<file path="config.mk">
export PLATFORM = asap7
export DESIGN_NAME = spi_slave_responder
export DESIGN_NICKNAME = d
export VERILOG_FILES = /design/src/rtl/spi_slave_responder.sv
export SDC_FILE = /design/constraint.sdc
export NUM_CORES = 1
export LEC_CHECK = 0
export BUFFER_PORTS_ARGS = -buffer_cell BUFx2_ASAP7_75t_R
export CAP_MARGIN = 20
export CORE_AREA = 3 3 18.2 18.4
export CORNER = BC
export CTS_BUF_LIST = BUFx4_ASAP7_75t_R
export DETAILED_ROUTE_END_ITERATION = 7
export DIE_AREA = 0 0 21.2 21.4
export GPL_ROUTABILITY_DRIVEN = 0
export PLACE_DENSITY = 0.65
export REMOVE_ABC_BUFFERS = 1
export SKIP_LAST_GASP = 1
export SLEW_MARGIN = 20
export SYNTH_ARGS = -nofsm -noshare
export SYNTH_HDL_FRONTEND = slang
export SYNTH_SLANG_ARGS = --single-unit
</file>
<file path="constraint.sdc">
# times in ps, capacitances in fF
create_clock -name clock -period 250 [get_ports clock]
set_input_delay 37.5 -clock clock [delete_from_list [all_inputs] [get_ports clock]]
set_output_delay 37.5 -clock clock [all_outputs]
set_load 2 [all_outputs]
</file>
<file path="src/rtl/spi_slave_responder.sv">
// SPI slave with oversampled pad inputs, a one-entry transmit holding buffer and a
// received-word strobe; usable as a loop-back target for an SPI master.
module spi_slave_responder #(
    parameter int DATA_W    = 32,
    parameter int SS_BIT    = 0,
    parameter int LSB_FIRST = 0,
    parameter int RX_NEG    = 0,
    parameter int TX_NEG    = 1
) (
    input  logic              clock,
    input  logic              rst_n,
    input  logic [7:0]        ss_pad_o,
    input  logic              sclk,
    input  logic              mosi_pad_o,
    output logic              miso_pad_i,
    input  logic [DATA_W-1:0] tx_data,
    input  logic              tx_valid,
    output logic              tx_ready,
    output logic [DATA_W-1:0] rx_data,
    output logic [7:0]        rx_bits,
    output logic              rx_valid,
    output logic              tx_underrun,
    output logic              busy
);

    typedef enum logic {IDLE, ACTIVE} state_t;

    localparam logic [7:0] FULL_CNT = 8'(DATA_W);
    localparam logic [8:0] WIDTH_9  = 9'(DATA_W);

    state_t            state_q, state_d;
    logic              ss_meta, ss_sync;
    logic              sclk_meta, sclk_sync, sclk_prev;
    logic              mosi_meta, mosi_sync;
    logic [DATA_W-1:0] rx_shift, tx_shift, hold_data;
    logic [DATA_W-1:0] rx_shifted, tx_shifted, rx_aligned;
    logic              hold_full, sampled, pending_underrun;
    logic [7:0]        bit_cnt;
    logic [8:0]        align_amt;
    logic              start_frame, end_frame, word_done, reload;
    logic              do_sample, do_drive, report;
    logic              sclk_rise, sclk_fall, sample_edge, drive_edge;
    logic              unused_ss_bits;

    assign unused_ss_bits = ^ss_pad_o;

    // Two-flop synchronizers on every pad, plus a history flop for sclk edge detection.
    always_ff @(posedge clock or negedge rst_n) begin
        if (!rst_n) begin
            ss_meta   <= 1'b1;
            ss_sync   <= 1'b1;
            sclk_meta <= 1'b0;
            sclk_sync <= 1'b0;
            sclk_prev <= 1'b0;
            mosi_meta <= 1'b0;
            mosi_sync <= 1'b0;
        end else begin
            ss_meta   <= ss_pad_o[SS_BIT];
            ss_sync   <= ss_meta;
            sclk_meta <= sclk;
            sclk_sync <= sclk_meta;
            sclk_prev <= sclk_sync;
            mosi_meta <= mosi_pad_o;
            mosi_sync <= mosi_meta;
        end
    end

    assign sclk_rise   = sclk_sync & ~sclk_prev;
    assign sclk_fall   = ~sclk_sync & sclk_prev;
    assign sample_edge = (RX_NEG != 0) ? sclk_fall : sclk_rise;
    assign drive_edge  = (TX_NEG != 0) ? sclk_fall : sclk_rise;

    always_ff @(posedge clock or negedge rst_n) begin
        if (!rst_n) state_q <= IDLE;
        else        state_q <= state_d;
    end

    always_comb begin
        state_d     = state_q;
        start_frame = 1'b0;
        end_frame   = 1'b0;
        case (state_q)
            IDLE: begin
                if (!ss_sync) begin
                    state_d     = ACTIVE;
                    start_frame = 1'b1;
                end
            end
            ACTIVE: begin
                if (ss_sync) begin
                    state_d   = IDLE;
                    end_frame = 1'b1;
                end
            end
            default: state_d = IDLE;
        endcase
    end

    // A drive edge only advances miso once the current word has had a sample edge, which
    // covers both the CPHA=0 leading edge and the edge right after a word reload.
    assign word_done  = (state_q == ACTIVE) && (bit_cnt == FULL_CNT);
    assign reload     = start_frame || (word_done && !end_frame);
    assign do_sample  = (state_q == ACTIVE) && !ss_sync && sample_edge && !word_done;
    assign do_drive   = (state_q == ACTIVE) && !ss_sync && drive_edge && sampled && !reload;
    assign report     = word_done || (end_frame && (bit_cnt != 8'd0));

    assign rx_shifted = (LSB_FIRST != 0) ? {mosi_sync, rx_shift[DATA_W-1:1]}
                                         : {rx_shift[DATA_W-2:0], mosi_sync};
    assign tx_shifted = (LSB_FIRST != 0) ? {1'b0, tx_shift[DATA_W-1:1]}
                                         : {tx_shift[DATA_W-2:0], 1'b0};
    assign align_amt  = WIDTH_9 - {1'b0, bit_cnt};
    assign rx_aligned = (LSB_FIRST != 0) ? (rx_shift >> align_amt) : rx_shift;

    assign tx_ready   = !hold_full;
    assign busy       = (state_q == ACTIVE);
    assign miso_pad_i = (state_q == ACTIVE) ? ((LSB_FIRST != 0) ? tx_shift[0] : tx_shift[DATA_W-1])
                                            : 1'b0;

    // An empty-buffer reload at a word boundary only counts as an underrun once a bit of
    // that zero word is actually clocked, so a frame ending on a word boundary is clean.
    always_ff @(posedge clock or negedge rst_n) begin
        if (!rst_n) begin
            hold_data        <= '0;
            hold_full        <= 1'b0;
            tx_shift         <= '0;
            rx_shift         <= '0;
            bit_cnt          <= 8'd0;
            sampled          <= 1'b0;
            pending_underrun <= 1'b0;
            tx_underrun      <= 1'b0;
            rx_data          <= '0;
            rx_bits          <= 8'd0;
            rx_valid         <= 1'b0;
        end else begin
            rx_valid <= 1'b0;

            if (tx_valid && !hold_full) begin
                hold_data <= tx_data;
                hold_full <= 1'b1;
            end else if (reload) begin
                hold_full <= 1'b0;
            end

            if (do_sample) begin
                rx_shift <= rx_shifted;
                bit_cnt  <= bit_cnt + 8'd1;
                sampled  <= 1'b1;
                if (pending_underrun) begin
                    tx_underrun      <= 1'b1;
                    pending_underrun <= 1'b0;
                end
            end

            if (do_drive) tx_shift <= tx_shifted;

            if (reload) begin
                tx_shift <= hold_full ? hold_data : '0;
                sampled  <= 1'b0;
                if (start_frame) begin
                    pending_underrun <= 1'b0;
                    if (!hold_full) tx_underrun <= 1'b1;
                end else begin
                    pending_underrun <= !hold_full;
                end
            end

            if (report) begin
                rx_valid <= 1'b1;
                rx_bits  <= bit_cnt;
                rx_data  <= rx_aligned;
            end

            if (word_done || start_frame || end_frame) begin
                bit_cnt  <= 8'd0;
                rx_shift <= '0;
            end

            if (end_frame) begin
                sampled          <= 1'b0;
                pending_underrun <= 1'b0;
            end
        end
    end

endmodule

</file>
==> results.txt, run 1 <==
- The flow ran to the end, and the final reports show no timing, DRC or antenna violations.
- In this run the cell area measured after placement is 116.7 µm².
- Die Outline Area: 453.7 µm²
- Clock latency on the worst-skew pair, taken at its later pin, is 57 ps.
* CTS HTree Levels: 4
- After synthesis, the largest family of logic cells by area is compound AO/OA/AOI/OAI gates.
- At the pin with the least slew margin, the transition time is 118.0 ps.
* Layout overhead on the synthesized area: 21.16%
- Total number of vias: 6762
* Internal cell power: 1.521 mW
* Fraction of the yosys area taken by sequential cells: 0.5827
* Placed cells: 955
- In the synthesized netlist, the number of instances is 626.
* Root Buffer Master: BUFx4_ASAP7_75t_R
* Synth Warn #: 1
- The longest clock path from root to sink contains 2 buffers.
- Dividing the final minimum period by the clock period gives 0.9062.
* Worst endpoint data arrival time: 189 ps
- The share of total power dissipated in the clock network is 0.255.
- TritonCTS clock tree: built
* Parity-gate share of the synthesized area counting xor and xnor cells: 0
- Via count of the first global-routing pass: 5775
- Kind of critical path: reg2out
- Adder-cell share of the synthesized area: 0
- Number of buffers inserted during clock tree synthesis: 17
- Pleak: 48.59 nW
* Residual DRC count: 0
- Based on the critical path, the design can be clocked at up to 4414 MHz.
- Using the TritonRoute via totals, the vias-per-cell ratio works out to 6.559.
* Number of diodes: 0
- Leading register cell type out of synthesis: DFFASRHQNx1_ASAP7_75t_R
- A synthesized cell averages about 0.16 µm².
- The sequential cells in the finished layout cover a total of 59.52 µm².
- Drt wl/cell: 1.905 µm
- Final wirelength: 1.964 mm
- Sum of net half-perimeters after detailed placement: between 1 and 1.5 mm
- Clock-pin slew on the worst setup and hold paths: 20 ps
- Summing all non-filler instances in the final layout gives an area of 123.7 µm².
- Buffers inserted during post-CTS setup optimization: 0
* Share of the synthesized area in compound gates (AO/OA/AOI/OAI): 0.2277
* Type of destination of the critical path: output port
- The die is 21.40 µm tall.
- Along the worst path, the maximum fanout reaches 30.
- Number of cells in the finished layout apart from fillers: just over 1000
- Between clock sinks in the finished design, the worst skew comes to 3.990 ps.
- Setup violations remaining at the end of the flow were counted as 0.
- In this run the critical register-to-register path is launched from bit_cnt[2]$_DFFE_PN0P_.
* Required time reported for the critical path endpoint: 213 ps
- The number of slew-limit violations in the final report was 0.
- In this run the tightest slew margin relative to its limit is 0.6312.
- Cell row count: 56
- Combinational Power Share: 0.289
* Total chip power: 2.326 mW
- Combined area of all synthesized cells: between 100 and 150 µm²
* Wire length of the first global-routing pass: 3.116 mm
* Post-synthesis simple-gate area fraction: 0.09850
- Post-CTS repair changed the size of 0 cells.
- Remaining global-route overflow: 0
* Largest net degree at the start of global routing: 56
* Peak ir drop on the vdd network: 5.211 mV
* Fin Setup TNS: 0 ps
* Unrepaired setup endpoints after global routing: no
- The count of buffers added on input and output ports is 82.
* Critical path launch point type: flop
* Final net count: 951
- Core outline area: 229.4 µm²
* Number of detailed-routing iterations run before antenna repair: 4
* Net switching power: between 0.8 and 0.9 mW
- Of the cells placed in the final design, the portion with a size suffix greater than 1 is 0.2807.
- Flip-flop and latch count after synthesis: 157
- In this run, the number of DRC markers left after iteration 0 of detailed routing was 229.
* Launching element of the worst setup path: hold_full$_DFFE_PN0P_
* Starting utilization of the core area: 0.4452
- Hold Startpoint: tx_data[2]
- Hold Crit Class: in2reg
* Total of fill cells in the finished design: approximately 1200
- For this run, the total global-route usage over all layers was measured as 0.05216.
- The detail route stage leaves a number of antenna-violating nets equal to 0.
- For this design the ratio of total power to cell area is 18800 nW/µm².
- Area used by multi-input combinational logic: 33.32 µm²
- Counting I/O delays and the setup requirement, the final critical path takes between 200 and 250 ps.
- Hold Violations, Final: 0
* Switching share of total power: 0.3463
- The tree built by TritonCTS fans out to 157 sinks.
- Across the run, the number of max-cap violations was 0.
* Share of flip-flops with an asynchronous set or reset: 1.000
* Part of the power in registers: 0.456
- Number of top-level pins: 90
- The number of different library cells used by synthesis comes to 30.
* Horiz. Die Dim: about 21 µm
==> cells in the final DEF, fill, tap and decap left out, types with 2 or more instances in the layout <==
cell type and instances:
AOI21x1_ASAP7_75t_R 39, INVx1_ASAP7_75t_R 123, OR4x1_ASAP7_75t_R 4, OA211x2_ASAP7_75t_R 2, INVx3_ASAP7_75t_R 3, AO21x1_ASAP7_75t_R 36
AO32x1_ASAP7_75t_R 3, INVx5_ASAP7_75t_R 6, OR5x1_ASAP7_75t_R 2, CKINVDCx6p67_ASAP7_75t_R 2, OR3x1_ASAP7_75t_R 9, AO31x2_ASAP7_75t_R 2
BUFx6f_ASAP7_75t_R 6, NOR2x1_ASAP7_75t_R 6, OAI21x1_ASAP7_75t_R 3, OA21x2_ASAP7_75t_R 42, BUFx4_ASAP7_75t_R 18, TIEHIx1_ASAP7_75t_R 157
AO221x1_ASAP7_75t_R 13, BUFx2_ASAP7_75t_R 125, NAND2x1_ASAP7_75t_R 7, BUFx3_ASAP7_75t_R 18, AND3x1_ASAP7_75t_R 65, AO221x2_ASAP7_75t_R 20
OAI22x1_ASAP7_75t_R 32, AND4x1_ASAP7_75t_R 5, AND2x2_ASAP7_75t_R 5, DFFASRHQNx1_ASAP7_75t_R 157
==> critical path, cell delays in order (launching register included) <==
cell and delay, ps:
DFFASRHQNx1_ASAP7_75t_R 62, BUFx3_ASAP7_75t_R 38, BUFx2_ASAP7_75t_R 27
==> cells by family (layout without fill, tap and decap cells) <==
kind of cell / Yosys count / after routing
AO/OA/AOI/OAI: 193 / 193
other: 1 / 157
AND/OR/NAND/NOR: 108 / 108
flip-flops: 157 / 157
buffers and inverters: 167 / 304
==> cells in the mapped netlist (all sizes together), types with 8 or more instances <==
master,count,area [µm²]
AOI21,39,4.549
OR3,9,0.7873
OA21,42,4.287
BUF,44,3.878
AO21,37,3.251
AO221,33,5.103
INV,123,5.380
AND3,67,5.992
OAI22,32,4.666
DFFASRHQN,157,59.52
NAND2,8,0.7582
==> power groups by stage <==
stage,Clock [mW],Combinational [mW],Sequential (mW)
after floorplan,0,0.466,1.08
after global placement,0,0.667,1.08
after detailed placement,0,0.669,1.08
after CTS,0.604,0.683,1.06
after global routing,0.633,0.719,1.07
final,0.593,0.673,1.06
==> through the flow <==
step / hold slack (ps) / util / setup WS, ps
4_1_cts: 0.02858 / 0.5365 / 20.59
5_1_grt: 0.6215 / 0.5393 / 13.82
2_1_floorplan: 11.71 / - / -113.0
3_3_place_gp: 30.96 / 0.5086 / 41.01
3_5_place_dp: 31.09 / 0.5086 / 40.37
6_report: 4.430 / 0.5393 / 23.44
==> state kept, by name, indices dropped and copies added (netlist names), 8 cells and up <==
signal      cells
rx_bits         8
rx_aligned     32
hold_data      32
tx_shift       32
bit_cnt         8
rx_data        32
==> cell type report <==
class                           count  area share
Sequential cell                   157      0.4810
Inverter                          123     0.04348
Clock buffer                       18     0.01485
Clock inverter                     14     0.01614
Tap cell                          112     0.02639
Tie cell                          157     0.05550
Multi-Input combinational cell    301      0.2692
Timing Repair Buffer              149     0.09344
==> layer usage <==
metal	up-vias	wire length, µm	share of wire	GRT usage
M7	-	0	0	0
M6	0	0	0	0
M5	0	53	0.027	0.01316
M4	47	216	0.11	0.02668
M3	327	922	0.47	0.09600
M2	3861	771	0.39	0.1202
M1	2527	-	-	-
==> final timing paths <==
kind                                                      to  slack, ps  depth (start not counted)
worst max-delay path                                tx_ready         23                          2
worst min-delay path                hold_data[2]$_DFFE_PN0P_          4                          3
worst max register to register       tx_shift[2]$_DFFE_PN0P_         26                          5
worst min register to register           mosi_sync$_DFF_PN0_         30                          1
max in group asynchronous       pending_underrun$_DFFE_PN0P_        161                          4
min in group asynchronous          rx_aligned[7]$_DFFE_PN0P_          9                          3
==> what timing repair did <==
item / CTS / global route
setup endpoints to repair: 0 / 0
hold endpoints to repair: 51 / 9
hold buffers: 35 / 9
(Power assumes the default switching activity.)
==> inputs of run 2 (changes only) <==
--- a/config.mk
+++ b/config.mk
@@ -13,7 +13,7 @@
 export DETAILED_ROUTE_END_ITERATION = 7
 export DIE_AREA = 0 0 21.2 21.4
 export GPL_ROUTABILITY_DRIVEN = 0
-export PLACE_DENSITY = 0.65
+export PLACE_DENSITY = 0.68
 export REMOVE_ABC_BUFFERS = 1
 export SKIP_LAST_GASP = 1
 export SLEW_MARGIN = 20
==> constraint.sdc (replaced) <==
# times in ps, capacitances in fF
create_clock -name clock -period 180 [get_ports clock]
set_input_delay 27 -clock clock [delete_from_list [all_inputs] [get_ports clock]]
set_output_delay 27 -clock clock [all_outputs]
set_load 2 [all_outputs]
==> run 2 against run 1 <==
Register-to-register slack worse by 32 ps. Sequential share of layout area down 2.0 points. Worst hold slack worse by 1.8 ps. The flow now finishes with violations (negative setup slack). Cell count up 4.7%. Sequential cell count unchanged. Utilization up 2.3 points. Wire length up 4.7%. Via count up 3.0%. Combinational power up 46%. Non-clock buffer count up 47. Total power up 37%.
==> results.txt, run 2 (synthesis gave the netlist of run 1 again) <==
- Result of the run: finished with violations (was finished, final reports clean).
* Violations in the final reports: negative setup slack
- Maximum net fanout on the critical path: 23 (was 30)
* Clock-pin slew on the worst setup and hold paths: 20 ps (about the same)
- Commonest non-fill, non-tap cells in the layout: 157 x DFFASRHQNx1_ASAP7_75t_R, 157 x TIEHIx1_ASAP7_75t_R, 136 x BUFx2_ASAP7_75t_R (was 157 x DFFASRHQNx1_ASAP7_75t_R, 157 x TIEHIx1_ASAP7_75t_R, 125 x BUFx2_ASAP7_75t_R)
- Max_cap viols: 0 (unchanged)
- The I/O pin count is 90 (unchanged).
- The number of failing setup endpoints in the final timing report came to 42 (was 0).
* Clock sink count: 157 (unchanged)
* Worst clock skew: 3.972 ps (was 3.990 ps)
* Largest net degree at the start of global routing: 55 (was 56)
- Sum of net half-perimeters after detailed placement: 1.408 mm (was 1.367 mm)
- Hold Crit Class: in2reg (unchanged)
- Detailed router's first-iteration violation count: 207 (was 229)
- Pleak: 55.79 nW (was 48.59 nW)
* Via count of the first global-routing pass: 6368 (was 5775)
- Ratio of final minimum period to clock period: 1.033
- The standard-cell row count was 56 (unchanged).
- Unrepaired setup endpoints after global routing: yes (was no).
- Wire length of the first global-routing pass: 3.199 mm (was 3.116 mm)
- Core outline area: 229.4 µm² (unchanged)
* Total number of vias: 6965 (was 6762)
- The critical path endpoint category is a flop (was output port).
- Final wirelength: 2.056 mm (was 1.964 mm)
- The die footprint was 453.7 µm² (unchanged).
* Number of buffers inserted during clock tree synthesis: 17 (unchanged)
* Starting utilization of the core area: 0.4452 (unchanged)
* Post-route core utilization: 0.5627 (was 0.5393)
- The type of origin of the critical path is a flop (unchanged).
- Layout overhead on the synthesized area: 26.39% (was 21.16%)
- The x dimension of the die was 21.20 µm (unchanged).
- Number of nets with antenna violations after detailed routing: 0 (unchanged)
- Total of fill cells in the finished design: 1192 (was 1248)
- Min setup slack post-route: -5.915 ps (was 23.44 ps)
- The smallest hold slack is 2.636 ps (was 4.430 ps).
* Required time reported for the critical path endpoint: 222 ps (was 213 ps)
- Final net count: 1001 (was 951)
* TritonCTS clock tree: built (unchanged)
* Number of diodes: 0 (unchanged)
- The type of the worst setup path is reg2reg (was reg2out).
- Counting I/O delays and the setup requirement, the final critical path takes 185.9 ps.
- Clock latency at the later pin of the worst-skew pair: 56 ps (was 57 ps)
* Maximum clock rate: about 5400 MHz
- The number of remaining DRC errors was 0 (unchanged).
- Total chip power: 3.198 mW (was 2.326 mW)
- The maximum count of clock buffers along a single path came to 2 (unchanged).
* Power per Cell Area: 24770 nW/µm² (was 18800 nW/µm²)
- Peak ir drop on the vdd network: 8.290 mV (was 5.211 mV)
* Remaining global-route overflow: 0 (unchanged)
- Via density per instance: 6.455 (was 6.559)
* Slew margin rel.: 0.7954 (was 0.6312)
* Drt wl/cell: 1.905 µm (about the same)
- The count of port buffers added during placement was 82 (unchanged).
* Number of detailed-routing iterations run before antenna repair: 4 (unchanged)
- Worst-margin pin slew: 65.46 ps (was 118.0 ps)
- The arrival time at the worst endpoint is 228 ps (was 189 ps).
- The share of post-route cells with drive strength above 1 is 0.3216 (was 0.2807).
- CTS HTree Levels: 4 (unchanged)
- GRT Util Overall: 0.05356 (was 0.05216)
* Root Buffer Master: BUFx4_ASAP7_75t_R (unchanged)
- The number of slew-limit violations in the final report is 0 (unchanged).
* Height of the die: 21.40 µm (unchanged)
- The final hold violation count was 0 (unchanged).
-- run 2: cell types whose count changed in the layout (fill, tap and decap cells not counted), sizes merged --
cell     delta
CKINVDC     -2
AND3        +3
BUF        +47
-- run 2: final timing paths --
kind                                   startpoint                         to  slack, ps  cells after the start
max                        bit_cnt[0]$_DFFE_PN0P_     rx_data[8]$_DFFE_PN0P_         -6                      6
min                                   tx_data[21]  hold_data[21]$_DFFE_PN0P_          3                      4
max reg2reg                bit_cnt[0]$_DFFE_PN0P_     rx_data[8]$_DFFE_PN0P_         -6                      6
min reg2reg                   mosi_meta$_DFF_PN0_        mosi_sync$_DFF_PN0_         29                      1
max in group asynchronous                   rst_n          ss_sync$_DFF_PN1_        116                      4
min in group asynchronous                   rst_n  rx_aligned[7]$_DFFE_PN0P_         10                      4
-- run 2: metrics by stage --
step / setup WS [ps] / TNS (ps) / instances / area (µm²)
after floorplan: -183.0 / -14772 / 738 / 105.1
after global placement: -3.186 / -48.64 / 982 / 119.6
after detailed placement: -3.352 / -51.21 / 982 / 119.6
after CTS: -4.270 / -4.270 / 1061 / 126.6
after global routing: -7.195 / -255.3 / 1079 / 129.1
final: -5.915 / -98.40 / 1079 / 129.1
-- run 2: where the power goes --
part           total [mW]  internal [mW]  switching (mW)
combinational       0.983          0.489           0.494
sequential           1.47           1.36           0.113
clock               0.743          0.271           0.472
-- run 2: routing by layer --
metal,routed length (µm),track usage
M7,0,0
M6,0,0
M5,47,0.01168
M4,248,0.02651
M3,995,0.1055
M2,765,0.1176
-- run 2: critical path, stage by stage, from the launching register on --
cell	delay (ps)
DFFASRHQNx1_ASAP7_75t_R	51
AND3x4_ASAP7_75t_R	25
BUFx3_ASAP7_75t_R	14
AOI21x1_ASAP7_75t_R	14
NOR2x1_ASAP7_75t_R	19
BUFx10_ASAP7_75t_R	25
AOI21x1_ASAP7_75t_R	12
-- run 2: what timing repair did --
item	in CTS	in global routing
hold buffers	47	9
gates resized for setup	10	25
endpoints found under the hold margin	52	9
setup buffers	1	5
setup endpoints to repair	88	98
pin swaps	3	1
cloned	1	4
-- run 2: final cells by class --
cell class	instances	area, µm²	share of cell area
Clock buffer	18	1.837	0.01423
Clock inverter	12	1.108	0.008584
Multi-Input combinational cell	304	34.13	0.2644
Inverter	123	5.409	0.04190
Tap cell	112	3.266	0.02530
Timing Repair Buffer	196	16.96	0.1314
Tie cell	157	6.867	0.05320
Sequential cell	157	59.52	0.4610
==> inputs of run 3 (changes only) <==
==> constraint.sdc (replaced) <==
# times in ps, capacitances in fF
create_clock -name clock -period 180 [get_ports clock]
set_input_delay 27 -clock clock [delete_from_list [all_inputs] [get_ports clock]]
set_output_delay 27 -clock clock [all_outputs]
set_load 0.5 [all_outputs]
==> run 3 against run 2 <==
The run still ends with negative setup slack unresolved. Cell count decreased by 0.28%. Critical endpoint unchanged. Highest routed layer unchanged. Wire length unchanged. Combinational power decreased by 7.7%. Sequential cell count unchanged. Critical path depth unchanged. Critical path type unchanged. Die area unchanged.
==> results.txt, run 3 (synthesis gave the netlist of run 1 again) <==
* Critical path launch point type: flop (unchanged)
* Largest stage delay, worst path: 51 ps (about the same)
* Hold depth: 4 (unchanged)
* Cell row count: 56 (unchanged)
- Startpoint of the lowest-slack register-to-register path: bit_cnt[0]$_DFFE_PN0P_ (unchanged)
* Remaining global-route overflow: 0 (unchanged)
* Max_cap viols: 0 (unchanged)
* Depth of the most critical reg-to-reg path: 6 (unchanged)
- Unrepaired setup endpoints after global routing: yes (unchanged).
- Height of the die: 21.40 µm (unchanged)
- The leakage component of the power was 55.33 nW (was 55.79 nW).
- Worst clock skew: 3.849 ps (was 3.972 ps)
- The global-route wire length before repair was 3.199 mm (unchanged).
- The number of iterations in the first detailed-routing pass was 4 (unchanged).
- Sum of net half-perimeters after detailed placement: 1.408 mm (unchanged)
- Placed cells: 982 (unchanged)
- Clock sink count: 157 (unchanged)
- The maximum achievable frequency came to 5372 MHz (was 5379 MHz).
* Layout overhead on the synthesized area: 26.04% (was 26.39%)
- The final hold violation count was 0 (unchanged).
* Starting utilization of the core area: 0.4452 (unchanged)
- The CTS buffer count is 17 (unchanged).
- Clock latency at the later pin of the worst-skew pair: 56 ps (about the same)
- Detailed router's first-iteration violation count: 222 (was 207)
- Via density per instance: 6.464 (was 6.455)
* Final wirelength: 2.056 mm (unchanged)
- Worst endpoint data arrival time: 228 ps (about the same)
- Number of nets with antenna violations after detailed routing: 0 (unchanged)
* Die Outline Area: 453.7 µm² (unchanged)
* Layout Cell Area excl Fill: 128.7 µm² (was 129.1 µm²)
- Violations in the final reports: negative setup slack (unchanged)
* Number of diodes: 0 (unchanged)
* Via count of the first global-routing pass: 6368 (unchanged)
- The overall global routing resource usage was 0.05354 (was 0.05356).
* Part of the total power dissipated in the clock network: 0.238 (was 0.232)
- Horiz. Die Dim: 21.20 µm (unchanged)
- Internal cell power: 2.114 mW (was 2.119 mW)
- Hold Crit Class: in2reg (unchanged)
- The number of failing setup endpoints in the final timing report is 53 (was 42).
- Type of destination of the critical path: flop (unchanged)
- Area of placed instances: 119.6 µm² (unchanged)
- The setup slack of the worst register-to-register path is -6 ps (about the same).
- The hold path startpoint is tx_data[21] (unchanged).
- Clock-pin slew on the worst setup and hold paths: 20 ps (about the same)
* Root Buffer Master: BUFx4_ASAP7_75t_R (unchanged)
* Final net count: 998 (was 1001)
* Switching share of total power: 0.3229 (was 0.3375)
- The wire length per cell after detailed routing was 1.911 µm (was 1.905 µm).
- The clock period minus worst slack came to 186.1 ps (was 185.9 ps).
- Fin Setup TNS: -116.5 ps (was -98.40 ps)
- Part of the power in registers: 0.472 (was 0.460)
- Slew margin rel.: 0.7923 (was 0.7954)
* Hold endpoint: hold_data[21]$_DFFE_PN0P_ (unchanged)
* Residual DRC count: 0 (unchanged)
* Total number of vias: 6955 (was 6965)
- R2r endpoint: rx_data[8]$_DFFE_PN0P_ (unchanged)
- The type of the worst setup path is reg2reg (unchanged).
- The share of post-route cells with drive strength above 1 came to 0.3195 (was 0.3216).
- Ratio of final minimum period to clock period: 1.034 (was 1.033)
* Worst-case clock buffer depth: 2 (unchanged)
- Worst-margin pin slew: 66.45 ps (was 65.46 ps)
- Peak ir drop on the vdd network: 7.565 mV (was 8.290 mV)
- The TritonCTS clock tree was built (unchanged).
* Net switching power: 1.008 mW (was 1.079 mW)
- Core outline area: 229.4 µm² (unchanged)
- The power density of the placed cells came to 24250 nW/µm² (was 24770 nW/µm²).
- The H-tree depth is 4 (unchanged).
- Number of top-level pins: 90 (unchanged)
* Commonest non-fill, non-tap cells in the layout: 157 x DFFASRHQNx1_ASAP7_75t_R, 157 x TIEHIx1_ASAP7_75t_R, 137 x BUFx2_ASAP7_75t_R (was 157 x DFFASRHQNx1_ASAP7_75t_R, 157 x TIEHIx1_ASAP7_75t_R, 136 x BUFx2_ASAP7_75t_R)
- The master of the slowest instance on the critical path is DFFASRHQNx1_ASAP7_75t_R (unchanged).
- The smallest hold slack is 2.170 ps (was 2.636 ps).
- Worst path cell trace: AND3x4 -> BUFx3 -> AOI21x1 -> NOR2x1 -> BUFx10 -> AOI21x1 (unchanged)
- I/O Buffers: 82 (unchanged)
- The pin count of the biggest net entering global routing is 55 (unchanged).
- Most frequent cell on the critical path: AOI21x1_ASAP7_75t_R (unchanged)
- The data required time of the critical path came to 222 ps (about the same).
- Combinational Power Share: 0.291 (was 0.307)
- The maximum fanout count along the critical path was 23 (unchanged).
- The final worst slack came to -6.139 ps (was -5.915 ps).
- Number of cells in the finished layout apart from fillers: 1076 (was 1079)
- Result of the run: finished with violations (unchanged).
- The number of slew-limit violations in the final report came to 0 (unchanged).
==> run 3: changes by cell type in the layout (fill, tap and decap cells not counted) <==
cell / previous run / this run
BUFx3_ASAP7_75t_R: 38 / 35
AND2x2_ASAP7_75t_R: 4 / 5
AND2x4_ASAP7_75t_R: 1 / 0
BUFx4f_ASAP7_75t_R: 3 / 2
BUFx2_ASAP7_75t_R: 136 / 137
==> run 3: routing by layer <==
layer / track usage / vias to the layer above / routed length, µm
M3: 0.1055 / 413 / 997
M2: 0.1176 / 3874 / 766
M1: - / 2625 / -
M7: 0 / - / 0
M4: 0.02651 / 43 / 246
M6: 0 / 0 / 0
M5: 0.01168 / 0 / 46
==> run 3: cell type report <==
cell class                 instances  area (µm²)
multi-input combinational        304       34.07
sequential                       157       59.52
clock inverter                    12       1.108
timing repair buffer             193       16.65
fill                            1192       100.7
tap                              112       3.266
inverter                         123       5.409
clock buffer                      18       1.837
tie                              157       6.867
==> run 3: per-stage QoR <==
stage / total power, mW / util / worst slack, ps
final: 3.122 / 0.5611 / -6.139
after global routing: 3.244 / 0.5611 / -7.217
after CTS: 3.130 / 0.5516 / -2.160
after detailed placement: 2.378 / 0.5212 / -3.352
after global placement: 2.368 / 0.5212 / -3.186
after floorplan: 2.075 / - / -183.0
==> run 3: worst max-delay path by stage <==
stage | start | end | cells after the start
global route | bit_cnt[0]$_DFFE_PN0P_ | rx_data[9]$_DFFE_PN0P_ | 6
CTS | hold_full$_DFFE_PN0P_ | tx_ready | 2
global placement | bit_cnt[5]$_DFFE_PN0P_ | tx_shift[19]$_DFFE_PN0P_ | 4
finish | bit_cnt[0]$_DFFE_PN0P_ | rx_data[8]$_DFFE_PN0P_ | 6
floorplan | ss_sync$_DFF_PN1_ | rx_bits[0]$_DFFE_PN0P_ | 4
detailed placement | bit_cnt[5]$_DFFE_PN0P_ | tx_shift[19]$_DFFE_PN0P_ | 4
==> run 3: critical path, delay by kind of cell, from the launching register on <==
kind	cells	cell delay [ps]
flip-flops	1	51
AND/OR/NAND/NOR	2	44
buffers and inverters	2	39
AO/OA/AOI/OAI	2	27
==> run 3: timing repair <==
item / 4_1_cts / 5_1_grt
setup endpoints to repair: 88 / 98
pin swaps: 3 / 1
setup buffers: 1 / 2
resized for setup: 9 / 23
endpoints found under the hold margin: 52 / 9
cloned: 1 / 4
hold buffers: 47 / 9
==> run 3: power groups by stage <==
| stage | clock network [mW] | logic, mW | registers, mW |
|---|---|---|---|
| detailed placement | 0 | 0.873 | 1.50 |
| global route | 0.786 | 0.972 | 1.49 |
| finish | 0.742 | 0.907 | 1.47 |
| global placement | 0 | 0.867 | 1.50 |
| CTS | 0.751 | 0.905 | 1.47 |
| floorplan | 0 | 0.575 | 1.50 |
